`src/rtl/cache_req_sequencer.sv`:
```
// cache_req_sequencer: CPU-side front end for the three-level cache system.
// Queues read/write requests in a small FIFO, issues them one at a time,
// waits for completion (or times out), and reports data, latency and
// running statistics used for AMAT measurement.
module cache_req_sequencer #(
    parameter int ADDR_LENGTH = 15,
    parameter int DEPTH       = 4,
    parameter int LAT_W       = 16,
    parameter int TIMEOUT     = 8191
) (
    input  logic                   clock,
    input  logic                   reset,
    input  logic                   reqValid,
    output logic                   reqReady,
    input  logic [ADDR_LENGTH-1:0] reqAddr,
    input  logic                   reqWrite,
    input  logic [31:0]            reqData,
    output logic [ADDR_LENGTH-1:0] addrIn,
    output logic                   enableIn,
    output logic                   writeIn,
    output logic [31:0]            dataIn,
    input  logic                   requestComplete,
    input  logic [31:0]            dataOut,
    output logic                   respValid,
    output logic [ADDR_LENGTH-1:0] respAddr,
    output logic                   respWrite,
    output logic [31:0]            respData,
    output logic [LAT_W-1:0]       respLatency,
    output logic                   respError,
    output logic [31:0]            reqCount,
    output logic [31:0]            cycleTotal,
    output logic                   busy
);

    localparam int PTR_W = (DEPTH > 1) ? $clog2(DEPTH) : 1;
    localparam int CNT_W = PTR_W + 1;
    localparam logic [CNT_W-1:0] FULL_COUNT  = CNT_W'(DEPTH);
    localparam logic [LAT_W-1:0] TIMEOUT_LAT = LAT_W'(TIMEOUT);

    typedef enum logic [1:0] {
        IDLE = 2'd0,
        BUSY = 2'd1,
        DONE = 2'd2
    } stateType;

    logic [ADDR_LENGTH-1:0] fifoAddr  [DEPTH];
    logic                   fifoWrite [DEPTH];
    logic [31:0]            fifoData  [DEPTH];
    logic [PTR_W-1:0]       wrPtrQ, rdPtrQ;
    logic [CNT_W-1:0]       countQ;

    stateType               stateQ, stateD;
    logic [ADDR_LENGTH-1:0] addrQ, addrD;
    logic                   writeQ, writeD;
    logic [31:0]            dataQ, dataD;
    logic                   enableQ, enableD;
    logic [LAT_W-1:0]       latQ, latD;
    logic                   respValidQ, respValidD;
    logic [ADDR_LENGTH-1:0] respAddrQ, respAddrD;
    logic                   respWriteQ, respWriteD;
    logic [31:0]            respDataQ, respDataD;
    logic [LAT_W-1:0]       respLatencyQ, respLatencyD;
    logic                   respErrorQ, respErrorD;
    logic [31:0]            reqCountQ, reqCountD;
    logic [31:0]            cycleTotalQ, cycleTotalD;

    logic                   full;
    logic                   push;
    logic                   pop;
    logic [32:0]            totalSum;

    // Acceptance depends only on fullness, so a pop cannot make room for a same-cycle push.
    assign full     = (countQ == FULL_COUNT);
    assign push     = reqValid && !full;
    assign pop      = (stateQ == IDLE) && (countQ != '0);
    assign totalSum = {1'b0, cycleTotalQ} + 33'(latQ);

    // FIFO storage; contents are don't-care while the entry is not counted.
    always_ff @(posedge clock) begin
        if (push) begin
            fifoAddr[wrPtrQ]  <= reqAddr;
            fifoWrite[wrPtrQ] <= reqWrite;
            fifoData[wrPtrQ]  <= reqData;
        end
    end

    // FIFO pointers and occupancy; pointers wrap naturally since DEPTH is a power of two.
    always_ff @(posedge clock or negedge reset) begin
        if (!reset) begin
            wrPtrQ <= '0;
            rdPtrQ <= '0;
            countQ <= '0;
        end else begin
            if (push) wrPtrQ <= wrPtrQ + PTR_W'(1);
            if (pop)  rdPtrQ <= rdPtrQ + PTR_W'(1);
            if (push && !pop)      countQ <= countQ + CNT_W'(1);
            else if (!push && pop) countQ <= countQ - CNT_W'(1);
        end
    end

    // FSM state register.
    always_ff @(posedge clock or negedge reset) begin
        if (!reset) stateQ <= IDLE;
        else        stateQ <= stateD;
    end

    // Next state, issue/hold of the cache request, and response/statistics updates.
    always_comb begin
        stateD       = stateQ;
        addrD        = addrQ;
        writeD       = writeQ;
        dataD        = dataQ;
        enableD      = enableQ;
        latD         = latQ;
        respValidD   = 1'b0;
        respAddrD    = respAddrQ;
        respWriteD   = respWriteQ;
        respDataD    = respDataQ;
        respLatencyD = respLatencyQ;
        respErrorD   = respErrorQ;
        reqCountD    = reqCountQ;
        cycleTotalD  = cycleTotalQ;
        case (stateQ)
            IDLE: begin
                if (pop) begin
                    stateD  = BUSY;
                    addrD   = fifoAddr[rdPtrQ];
                    writeD  = fifoWrite[rdPtrQ];
                    dataD   = fifoData[rdPtrQ];
                    enableD = 1'b1;
                    latD    = LAT_W'(1);
                end
            end
            BUSY: begin
                if (requestComplete || (latQ == TIMEOUT_LAT)) begin
                    stateD       = DONE;
                    enableD      = 1'b0;
                    respValidD   = 1'b1;
                    respAddrD    = addrQ;
                    respWriteD   = writeQ;
                    respErrorD   = !requestComplete;
                    respDataD    = (requestComplete && !writeQ) ? dataOut : 32'd0;
                    respLatencyD = latQ;
                    reqCountD    = (reqCountQ == 32'hFFFF_FFFF) ? reqCountQ : reqCountQ + 32'd1;
                    cycleTotalD  = totalSum[32] ? 32'hFFFF_FFFF : totalSum[31:0];
                end else begin
                    latD = latQ + LAT_W'(1);
                end
            end
            DONE: begin
                stateD = IDLE;
            end
            default: begin
                stateD = IDLE;
            end
        endcase
    end

    // Datapath and output registers.
    always_ff @(posedge clock or negedge reset) begin
        if (!reset) begin
            addrQ        <= '0;
            writeQ       <= 1'b0;
            dataQ        <= '0;
            enableQ      <= 1'b0;
            latQ         <= '0;
            respValidQ   <= 1'b0;
            respAddrQ    <= '0;
            respWriteQ   <= 1'b0;
            respDataQ    <= '0;
            respLatencyQ <= '0;
            respErrorQ   <= 1'b0;
            reqCountQ    <= '0;
            cycleTotalQ  <= '0;
        end else begin
            addrQ        <= addrD;
            writeQ       <= writeD;
            dataQ        <= dataD;
            enableQ      <= enableD;
            latQ         <= latD;
            respValidQ   <= respValidD;
            respAddrQ    <= respAddrD;
            respWriteQ   <= respWriteD;
            respDataQ    <= respDataD;
            respLatencyQ <= respLatencyD;
            respErrorQ   <= respErrorD;
            reqCountQ    <= reqCountD;
            cycleTotalQ  <= cycleTotalD;
        end
    end

    assign reqReady    = !full;
    assign addrIn      = addrQ;
    assign enableIn    = enableQ;
    assign writeIn     = writeQ;
    assign dataIn      = dataQ;
    assign respValid   = respValidQ;
    assign respAddr    = respAddrQ;
    assign respWrite   = respWriteQ;
    assign respData    = respDataQ;
    assign respLatency = respLatencyQ;
    assign respError   = respErrorQ;
    assign reqCount    = reqCountQ;
    assign cycleTotal  = cycleTotalQ;
    assign busy        = (stateQ != IDLE);

endmodule
```
`config.mk`:
```
export PLATFORM = asap7
export DESIGN_NAME = cache_req_sequencer
export DESIGN_NICKNAME = d
export VERILOG_FILES = /design/src/rtl/cache_req_sequencer.sv
export SDC_FILE = /design/constraint.sdc
export NUM_CORES = 1
export LEC_CHECK = 0
export BUFFER_PORTS_ARGS = -buffer_cell BUFx2_ASAP7_75t_R
export CAP_MARGIN = 40
export CORE_MARGIN = 2
export CORE_UTILIZATION = 30
export CORNER = BC
export DETAILED_ROUTE_END_ITERATION = 10
export PLACE_DENSITY_LB_ADDON = 0.05
export SETUP_SLACK_MARGIN = 30.0
export SKIP_CTS_REPAIR_TIMING = 1
export SYNTH_ARGS = -nofsm -noshare
export SYNTH_HDL_FRONTEND = slang
export SYNTH_SLANG_ARGS = --single-unit
```
`constraint.sdc`:
```
# times in ps, capacitances in fF
create_clock -name clock -period 680 [get_ports clock]
set_input_delay 102 -clock clock [delete_from_list [all_inputs] [get_ports clock]]
set_output_delay 102 -clock clock [all_outputs]
set_load 3 [all_outputs]
```
; ---- Word level (Yosys, flattened, before mapping)
; Memories as Yosys holds them, arrays and structs flattened. A register that Yosys moved wholly into a read port is not among the register bits.
; Index checks and enable logic that the tools add are counted.
[classes]
add_sub_neg = 7
eq_ne = 7
mux = 17
n_bitwise = 1
reduce_logical = 25
[op_table]
columns = cell, n
row1 = 2-to-1 mux 32 bit, 2
row2 = adder 32 x 16 -> 33 bit, 1
row3 = "adder 32 x 1 -> 32 bit, second input constant", 1
row4 = "equality test 32 bit, second input constant", 1
row5 = 2-to-1 mux 16 bit, 2
row6 = one-hot mux 16 bit (2 select lines), 1
row7 = "adder 16 x 1 -> 16 bit, second input constant", 1
row8 = "equality test 16 x 13 -> 1 bit, second input constant", 1
row9 = AND reduction 3 bit, 3
row10 = zero test 1 bit, 8
row11 = 2-to-1 mux 1 bit, 6
row12 = 2-to-1 mux 3 bit, 2
row13 = "inequality test 2 bit, second input constant", 3
row14 = AND reduction 2 bit, 3
row15 = nonzero test 2 bit, 3
row16 = logical AND 1 bit, 5
row17 = "adder 2 x 1 -> 2 bit, second input constant", 2
row18 = 2-to-1 mux 2 bit, 2
row19 = one-hot mux 2 bit (2 select lines), 1
row20 = "adder 3 x 1 -> 3 bit, second input constant", 1
row21 = "equality test 3 bit, second input constant", 1
row22 = nonzero test 3 bit, 1
row23 = "subtractor 3 x 1 -> 3 bit, second input constant", 1
row24 = "equality test 2 x 1 -> 1 bit, second input constant", 1
row25 = 4 further kinds, 4
[word_totals]
ff_bits = 156
ramBits = 192
input_bits = 84
out_inout_bits = 181
wordCells = 74
memories = 3
[memory_table]
columns = name, words, width, rd, rd_ports_with_merged_regs, write_ports, line_no
row1 = fifoData, 4, 32, 1, 1, 1, 48  ; logic [31:0] fifoData [DEPTH];
row2 = fifoAddr, 4, 15, 1, 1, 1, 46  ; logic [ADDR_LENGTH-1:0] fifoAddr [DEPTH];
row3 = fifoWrite, 4, 1, 1, 1, 1, 47  ; logic fifoWrite [DEPTH];

; ---- Logic depth before layout (Yosys ltp)
; Gate-level depths: netlist of the first run.
[depth]
word_depth = 7
mapped_depth = 11
depth_no_buf = 9

; ---- Least setup slack after synthesis of the first run
; No wires, ideal clock.
[synth_timing]
path_kind = flip-flop to flip-flop
startpoint = register latQ[1]
endpoint = register reqCountQ[29], in the netlist reqCount[29]
setup_time_ps = 15.4
arrival_ps = 280.5
required_ps = 664.6
setup_slack_ps = 384.1
stages_incl_launch_ff = 9
n_path_buf = 1
period_less_slack_ps = 295.9
path_cell_list = DFFASRHQNx1 > BUFx3 > OR5x1 > OR5x1 > OA21x2 > OR4x1 > OR2x2 > OR4x1 > XNOR2x1
[synth_via]
elab_chain_len = 3
[synth_rtl]
columns = element, line_no
row1 = "start, declared", 57  ; logic [LAT_W-1:0] latQ, latD;
row2 = "start signal, assigned", 180  ; latQ <= latD;
row3 = equality test 16 x 13 -> 1 bit, 135  ; if (requestComplete || (latQ == TIMEOUT_LAT)) begin
row4 = logical OR 1 bit, 135
row5 = AND reduction 3 bit (no line), -
row6 = "end signal, assigned", 187  ; reqCountQ <= reqCountD;
row7 = "end, declared", 64  ; logic [31:0] reqCountQ, reqCountD;
; Every way passes these cells.
; A chain may end at the register's enable or synchronous reset.

; ---- Worst setup path after layout of the first run
[layout_timing]
startpoint = register latQ[0]
endpoint = register reqCountQ[10], in the netlist reqCount[10]
; Same word-level chain as after synthesis.

==> metrics, run 1 <==
Max Fclk=approximately 2000 MHz; Clock Latency Late Sink=approximately 75 ps; CTS tree=done; Worst Setup Path Type=reg2reg; FF/Latch Area=133 µm²; htree depth=1; row count=~110; footprint of the multi-input gates=around 130 µm²; max-cap viol count=0; relative slew slack=between 20% and 30%; number of port buffers=roughly 260; CORE AREA=~920 µm²; Mapped Avg Cell Area=roughly 0.14 µm²; Worst VDD drop=just over 4 mV; most frequent cells in the layout=BUFx2 (265), AO21x1 (251), INVx1 (250); slew at the pin closest to its max-slew limit=around 240 ps; per-cell routed wire length=~2.6 µm; first-pass GRT wire length=roughly 11000 µm; Crit path required time=740 ps; Leak Pwr=between 0.15 and 0.2 µW; # setup viols final=0; r2r setup slk=between 150 and 200 ps; die area=1200 µm²; Netlist Area Pre-Place=between 200 and 300 µm²; Final period util=74.6%; run status=completed; Crit Path Max Fanout=46; top-area cell type share of the netlist area=between 20% and 30%; share of cells above drive strength 1=between 20% and 30%; vias per std cell=between 6 and 7; Final Wtd Congestion=around 0.54; PwrDens=roughly 14000 nW/µm²; Top FF cell, synth=DFFASRHQNx1; Min-Delay Path Class=in2reg; non-filler cells, final=about 2700; Die Y=34.6 µm; Syn Inst Count=between 2000 and 2500; register area share after synthesis=roughly 48%; hold slack=just under 40 ps; pre-CTS setup slack=about 190 ps; Post-route DRC=0; Worst-path clk slew=around 18 ps; Setup WS post-layout=173 ps; top cell type by total area after synthesis=DFFASRHQNx1; Area Overhead vs Synth=14.2%; Initial Util=a little under a third; clk buf depth=3; final max-slew violation count=0; Inst Count DP=between 2000 and 3000; gr ovfl total=0; clk root buf=BUFx8; Post-DP HPWL=4840 µm; Final Skew=slightly above 8 ps; final hold vios=0; Worst Setup End Kind=flip-flop; drt first-iter violations=about 330; setup TNS=0 ps; CTS Buf Count=24; Worst setup SP type=flip-flop; via count=around 19000; Worst Path Arrival=about 570 ps; Num Clock Sinks=396; Die X=~35 µm; diode count=0; unrepaired setup endpoints after global routing=no; DR pass1 iterations=4; fin crit period=507 ps; ys async rst share=51.5%; Total Routing Usage GR=6.99%; Routed Wire Length=7170 µm; number of synthesized register bits=a little under 400; number of routed nets with antenna violations=0; maximum number of pins on one net before global-route repair=about 110; Unique masters post-synth=43; total power=4440 µW; Nets=roughly 2500; IO Pins=265; top post-synthesis cells by area=DFFASRHQNx1 (28%), DFFHQNx1 (20%), AO21x1 (7.8%); number of global-route vias before repair=17400; warnings from Yosys=1; Fill cells=approximately 4500; most common cell after layout, fill and taps aside=BUFx2
## synthesized netlist by cell type, types with 2 or more instances
master / count
AO21x1: 251
INVx1: 251
NOR2x1: 216
DFFASRHQNx1: 204
DFFHQNx1: 192
NAND2x1: 150
BUFx2: 141
OA21x2: 97
OR3x1: 77
AND2x2: 54
OA211x2: 51
AND3x1: 47
AOI21x1: 44
XNOR2x2: 37
OR2x2: 33
OR4x1: 32
AND4x1: 31
AO221x1: 30
OAI21x1: 27
XOR2x2: 14
OR5x1: 13
MAJx2: 10
AO22x1: 7
AOI211x1: 7
AOI22x1: 5
AO31x2: 3
BUFx3: 3
NAND3x1: 3
XNOR2x1: 3
AO211x2: 2
BUFx6f: 2
OA221x2: 2
## path summary, 6_finish.rpt
check,endpoint,from,cells past startpoint
worst min-delay path,fifoData[0][9],reqData[9],2
max in group asynchronous,reqCount[6],reset,2
worst max-delay path,reqCount[10],latQ[0],8
worst min register to register,cycleTotal[31],cycleTotal[31],1
worst max register to register,reqCount[10],latQ[0],8
min in group asynchronous,cycleTotal[3],reset,1
## worst max-delay path, stage by stage, from the launching register on
cell	delay, ps
DFFASRHQNx1	74
OR5x1	51
OR5x1	50
OA21x2	53
INVx3	67
OAI21x1	66
OR4x1	39
OR2x2	19
XNOR2x2	20
## layer usage
layer  part of all wire (%)  wire length, µm  global-route usage (%)
M7                        0                0                       0
M4                      6.7              477                    1.88
M6                        0                0                       0
M5                      4.1              296                    1.62
M2                       43             3100                    16.7
M3                       46             3290                    13.8
## cell families after synthesis
group	count (synthesis)	share of synthesized area, %
compound gates	531	19.9
xor+xnor	54	3.10
fa+ha+maj	11	0.541
buf+inv	399	7.84
flops	396	47.5
other cells	1	0.0156
simple gates	658	21.1
## state kept, by name, summed over array words and instances (netlist names), 3 cells and up
name,count
addrIn,15
countQ,3
cycleTotal,32
dataIn,32
fifoAddr,60
fifoData,128
fifoWrite,4
latQ,16
reqCount,32
respAddr,15
respData,32
respLatency,16
## power by group
part / total (µW) / switching (µW) / internal [µW]
combinational: 1980 / 1020 / 960
clock: 737 / 342 / 395
sequential: 1720 / 272 / 1450
## area by class of cell
class | instances | area share [%]
repair buffers | 285 | 7.18
clock inverters | 9 | 0.341
multi-input cells | 1254 | 39.1
tie cells | 204 | 2.79
flip-flops and latches | 396 | 41.6
clock buffers | 35 | 2.90
well taps | 281 | 2.56
inverters | 252 | 3.46
## metrics by stage
| step | util, % | cell area, µm² |
|---|---|---|
| 6_report | 34.7 | 320 |
| 5_1_grt | 34.7 | 320 |
| 4_1_cts | 34.6 | 319 |
| 3_5_place_dp | 33.5 | 309 |
| 3_3_place_gp | 33.3 | 308 |
| 2_1_floorplan | - | 289 |
Power figures use the tool's default switching activity.
==> inputs of run 2 (changes only) <==
==> constraint.sdc (replaced) <==
# times in ps, capacitances in fF
create_clock -name clock -period 430 [get_ports clock]
set_input_delay 64.5 -clock clock [delete_from_list [all_inputs] [get_ports clock]]
set_output_delay 64.5 -clock clock [all_outputs]
set_load 3 [all_outputs]
==> run 2 against run 1 <==
Sequential power grew 56%. Via count grew 2.2%. Cell count grew 1.5%. Hold slack lost 36 ps. Combinational power grew 60%. Sequential share of layout area shrank 0.29 points. Flip-flop and latch count is the same. Non-clock buffer count grew 41. Global-route usage is essentially flat. Power grew 57%. Register-to-register slack lost 130 ps. First-iteration DRC count grew 2.5%. Largest cell class unchanged.
==> metrics, run 2 (synthesis results as in run 1) <==
M3 routed WL=3360 µm (was 3290 µm); PwrDens=21700 nW/µm² (was 13900 nW/µm²); max-cap viol count=0 (unchanged); vias per std cell=6.97 (was 6.92); Top Layer Used=M5 (unchanged); max FFs per register=128 (unchanged); final hold vios=0 (unchanged); Nets=2543 (was 2502); Worst setup SP type=flip-flop (unchanged); Worst Setup Path Type=reg2reg (unchanged); Critical Path Most Common Cell=OA21x2 (was OR5x1); number of port buffers=264 (unchanged); first-pass GRT wire length=10700 µm (was 10600 µm); relative slew slack=14.3% (was 25.4%); CTS tree=done (unchanged); gr ovfl total=0 (unchanged); row count=112 (unchanged); Routed Wire Length=7230 µm (was 7170 µm); Clock Latency Late Sink=79 ps (was 75 ps); Comb power frac=45.3% (was 44.7%); clock power share=16.2% (was 16.6%); WL M2=3120 µm (was 3100 µm); Initial Util=30.4% (unchanged); Max Fclk=2590 MHz (was 1970 MHz); Routed M4 length=471 µm (was 477 µm); crit-path cells=OR4x1 > OR5x1 > OA21x2 > INVx3 > BUFx6f > OA21x2 (was OR5x1 > OR5x1 > OA21x2 > INVx3 > OAI21x1 > OR4x1 > OR2x2 > XNOR2x2); Crit Path Max Fanout=75 (was 46); most common cell after layout, fill and taps aside=BUFx2 (unchanged); worst path buffer plus inverter count=2 (was 1); Leak Pwr=0.176 µW (was 0.175 µW); Net Switching=2590 µW (was 1640 µW); Die Y=34.6 µm (unchanged); setup TNS=0 ps (unchanged); Area Overhead vs Synth=15.0% (was 14.2%); Worst Path Arrival=444 ps (was 568 ps); Worst-path clk slew=18 ps (about the same); Final period util=89.8% (was 74.6%); fin crit period=386 ps (was 507 ps); Seq pwr share=38.6% (was 38.8%); Most flops, register=fifoData (unchanged); run status=completed (unchanged); switching part of the total=37.1% (was 36.9%); htree depth=1 (unchanged); slew at the pin closest to its max-slew limit=274 ps (was 239 ps); diode count=0 (unchanged); clk root buf=BUFx8 (unchanged); delay-heaviest family, CP=simple AND/OR/NAND/NOR gates (unchanged); final max-slew violation count=0 (unchanged); number of routed nets with antenna violations=0 (unchanged); share of cells above drive strength 1=27.5% (was 26.3%); drt first-iter violations=333 (was 325); CORE AREA=923 µm² (unchanged); Final Wtd Congestion=0.538 (was 0.540); Die X=34.6 µm (unchanged); Setup WS post-layout=43.9 ps (was 173 ps); Final Skew=10.5 ps (was 8.20 ps); Post-route DRC=0 (unchanged); internal power=4390 µW (was 2800 µW); Post-DP HPWL=4980 µm (was 4840 µm); Worst VDD drop=6.46 mV (was 4.12 mV); via count=19200 (was 18800); per-cell routed wire length=2.62 µm (was 2.64 µm); DR pass1 iterations=4 (unchanged); most frequent cells in the layout=BUFx2 (289), AO21x1 (251), INVx1 (250) (was BUFx2 (265), AO21x1 (251), INVx1 (250)); # setup viols final=0 (unchanged); Min-Delay Path Class=in2reg (unchanged); clk buf depth=3 (unchanged); Largest regs=fifoData: 128 flops, fifoAddr: 60 flops (unchanged); Crit-path slowest cell=DFFASRHQNx1 (unchanged); Crit path required time=488 ps (was 740 ps); IO Pins=265 (unchanged); Total Routing Usage GR=7.00% (was 6.99%); Fill cells=4590 (was 4538); Num Clock Sinks=396 (unchanged); unrepaired setup endpoints after global routing=no (unchanged); number of global-route vias before repair=17300 (was 17400); hold slack=3.08 ps (was 39.6 ps); maximum number of pins on one net before global-route repair=109 (was 108); CTS Buf Count=24 (unchanged); pre-CTS setup slack=67.4 ps (was 192 ps); die area=1200 µm² (unchanged); Worst Setup End Kind=flip-flop (unchanged); Worst path max stage delay=67 ps (was 74 ps)
## run 2: final timing paths
| kind | depth (start not counted) | start | end | slack (ps) |
|---|---|---|---|---|
| worst max-delay path | 6 | latQ[8] | respAddr[14] | 44 |
| worst min-delay path | 2 | reqData[6] | fifoData[1][6] | 3 |
| min in group asynchronous | 1 | reset | cycleTotal[5] | 11 |
| worst max register to register | 6 | latQ[8] | respAddr[14] | 44 |
| max in group asynchronous | 2 | reset | reqCount[7] | 313 |
| worst min register to register | 2 | addrIn[3] | respAddr[3] | 40 |
## run 2: worst register-to-register path: cells and delay by family, from the launching register on
kind	cells	stage delay, ps
DFF	1	67
AOI/OAI and AO/OA	2	164
and+or+nand+nor	2	86
buffers and inverters	2	51
## run 2: layout make-up
type | count | area (µm²) | share of cell area, %
flip-flops and latches | 396 | 133 | 41.3
tie cells | 204 | 8.92 | 2.77
well taps | 281 | 8.19 | 2.54
inverters | 252 | 11.1 | 3.44
repair buffers | 326 | 25.6 | 7.95
multi-input cells | 1254 | 125 | 38.9
clock inverters | 6 | 0.889 | 0.276
clock buffers | 38 | 9.10 | 2.82
## run 2: metrics by stage
stage               instance area, µm²  utilization (%)  instances  power, µW
floorplan                          289                -       2253       5300
global placement                   310             33.6       2689       5890
detailed placement                 311             33.7       2690       5920
CTS                                321             34.7       2734       7050
global route                       322             35.0       2757       7280
finish                             322             35.0       2757       6980
## run 2: power groups by stage
stage / clock, µW / combinational, µW / sequential [µW]
2_1_floorplan: 0 / 2620 / 2690
3_3_place_gp: 0 / 3160 / 2730
5_1_grt: 1200 / 3350 / 2730
3_5_place_dp: 0 / 3180 / 2740
4_1_cts: 1160 / 3190 / 2700
6_report: 1130 / 3160 / 2690
## run 2: routing by layer
layer	GRT usage [%]	vias to the layer above
M1	-	7356
M7	0	-
M5	1.76	0
M2	16.9	10900
M3	13.7	764
M4	1.81	188
M6	0	0
==> inputs of run 3 (changes only) <==
--- a/config.mk
+++ b/config.mk
@@ -10,8 +10,10 @@
 export CORE_MARGIN = 2
 export CORE_UTILIZATION = 30
 export CORNER = BC
+export CTS_CLUSTER_SIZE = 8
 export DETAILED_ROUTE_END_ITERATION = 10
 export PLACE_DENSITY_LB_ADDON = 0.05
+export REMOVE_ABC_BUFFERS = 1
 export SETUP_SLACK_MARGIN = 30.0
 export SKIP_CTS_REPAIR_TIMING = 1
 export SYNTH_ARGS = -nofsm -noshare
==> run 3 against run 2 <==
Global-route usage grew 0.18 points. Fmax grew 8.3%. Hold slack gained 3.1 ps. Setup slack gained 30 ps. Count of clock-buffer cells in the layout grew 59. Sequential power is essentially flat. Cell count grew 2.6%. Flip-flop and latch count is the same. Wire length grew 1.1%. Register-to-register slack gained 30 ps. Largest cell class unchanged.
==> metrics, run 3 (synthesis results as in run 1) <==
DR pass1 iterations=5 (was 4); Nets=2589 (was 2543); Min-Delay Path Class=in2reg (unchanged); unrepaired setup endpoints after global routing=no (unchanged); final max-slew violation count=0 (unchanged); crit-path cells=OR5x1 > OR5x1 > OA21x2 > BUFx3 > OR4x1 > OR2x2 > OR4x1 > XNOR2x1 (was OR4x1 > OR5x1 > OA21x2 > INVx3 > BUFx6f > OA21x2); number of routed nets with antenna violations=0 (unchanged); htree depth=2 (was 1); Largest regs=fifoData: 128 flops, fifoAddr: 60 flops (unchanged); Worst Setup End Kind=flip-flop (unchanged); Final period util=82.9% (was 89.8%); Num Clock Sinks=396 (unchanged); CTS tree=done (unchanged); Worst Setup Path Type=reg2reg (unchanged); hold slack=6.14 ps (was 3.08 ps); Final Skew=8.08 ps (was 10.5 ps); Initial Util=30.4% (unchanged); most common cell after layout, fill and taps aside=BUFx2 (unchanged); Final Wtd Congestion=0.537 (was 0.538); Crit Path Max Fanout=21 (was 75); clk buf depth=3 (unchanged); Worst VDD drop=7.22 mV (was 6.46 mV); # setup viols final=0 (unchanged); run status=completed (unchanged); Post-route DRC=0 (unchanged); r2r setup slk=74 ps (was 44 ps); Die Y=34.6 µm (unchanged); die area=1200 µm² (unchanged); PwrDens=23200 nW/µm² (was 21700 nW/µm²); most frequent cells in the layout=BUFx2 (345), AO21x1 (251), INVx1 (250) (was BUFx2 (289), AO21x1 (251), INVx1 (250)); setup TNS=0 ps (unchanged); Crit path required time=489 ps (was 488 ps); clk root buf=BUFx8 (unchanged); Worst Path Arrival=416 ps (was 444 ps); Worst path max stage delay=66 ps (was 67 ps); vias per std cell=6.91 (was 6.97); Clock Latency Late Sink=78 ps (was 79 ps); CORE AREA=923 µm² (unchanged); relative slew slack=28.5% (was 14.3%); Total Routing Usage GR=7.18% (was 7.00%); Routed Wire Length=7310 µm (was 7230 µm); gr ovfl total=0 (unchanged); non-filler cells, final=2828 (was 2757); max-cap viol count=0 (unchanged); via count=19500 (was 19200); Inst Count DP=2688 (was 2690); Leak Pwr=0.186 µW (was 0.176 µW); share of cells above drive strength 1=29.6% (was 27.5%); row count=112 (unchanged); Area Overhead vs Synth=18.9% (was 15.0%); max FFs per register=128 (unchanged); drt first-iter violations=396 (was 333); Most flops, register=fifoData (unchanged); Post-DP HPWL=4880 µm (was 4980 µm); Worst setup SP type=flip-flop (unchanged); design area=333 µm² (was 322 µm²); placed cell area=310 µm² (was 311 µm²); number of port buffers=264 (unchanged); diode count=0 (unchanged); fin crit period=356 ps (was 386 ps); IO Pins=265 (unchanged); CTS Buf Count=55 (was 24); final hold vios=0 (unchanged); Max Fclk=2810 MHz (was 2590 MHz); Worst-path clk slew=9 ps (was 18 ps); number of global-route vias before repair=17800 (was 17300); Crit-path slowest cell=DFFASRHQNx1 (unchanged); slew at the pin closest to its max-slew limit=229 ps (was 274 ps); Die X=34.6 µm (unchanged); per-cell routed wire length=2.59 µm (was 2.62 µm); maximum number of pins on one net before global-route repair=81 (was 109); first-pass GRT wire length=10800 µm (was 10700 µm)
[run 3: through the flow]
step                      setup slack [ps]  util, %  power (µW)
after global routing                  61.6     36.1        8070
after detailed placement              77.8     33.6        5890
after CTS                             70.6     35.8        7830
after global placement                82.6     33.6        5880
final                                 73.6     36.1        7750
after floorplan                       -212        -        5410
[run 3: path summary, 6_finish.rpt]
| kind | from | to | cells after the start |
|---|---|---|---|
| setup / recovery | latQ[2] | reqCount[29] | 8 |
| min in group asynchronous | reset | respLatency[9] | 1 |
| setup reg to reg | latQ[2] | reqCount[29] | 8 |
| hold reg to reg | respLatency[14] | respLatency[14] | 1 |
| max in group asynchronous | reset | respData[18] | 2 |
| hold / removal | reqData[22] | fifoData[3][22] | 2 |
[run 3: where the power goes]
group / internal (µW) / switching, µW / leakage, µW
clock: 1260 / 661 / 0.0193
combinational: 1490 / 1640 / 0.113
sequential: 2310 / 404 / 0.0529
[run 3: worst max-delay path: cells and delay by family, from the launching register on]
| family | cells | cell delay (ps) |
|---|---|---|
| AOI/OAI and AO/OA | 1 | 28 |
| xor gates and xnor gates | 1 | 10 |
| buffers and inverters | 1 | 23 |
| DFF | 1 | 66 |
| and+or+nand+nor | 5 | 199 |
[run 3: layer usage]
| layer | global-route usage, % | vias to the layer above | wire (µm) |
|---|---|---|---|
| M5 | 2.23 | 0 | 321 |
| M4 | 2.33 | 235 | 556 |
| M3 | 13.4 | 858 | 3270 |
| M2 | 17.2 | 11000 | 3160 |
| M7 | 0 | - | 0 |
| M1 | - | 7475 | - |
| M6 | 0 | 0 | 0 |
[run 3: final cells by class]
cell class	instances	area, µm²
tie	204	8.92
inverter	252	11.1
fill	4558	589
multi-input combinational	1254	125
clock inverter	3	0.656
clock buffer	97	20.0
sequential	396	133
timing repair buffer	341	26.1
tap	281	8.19
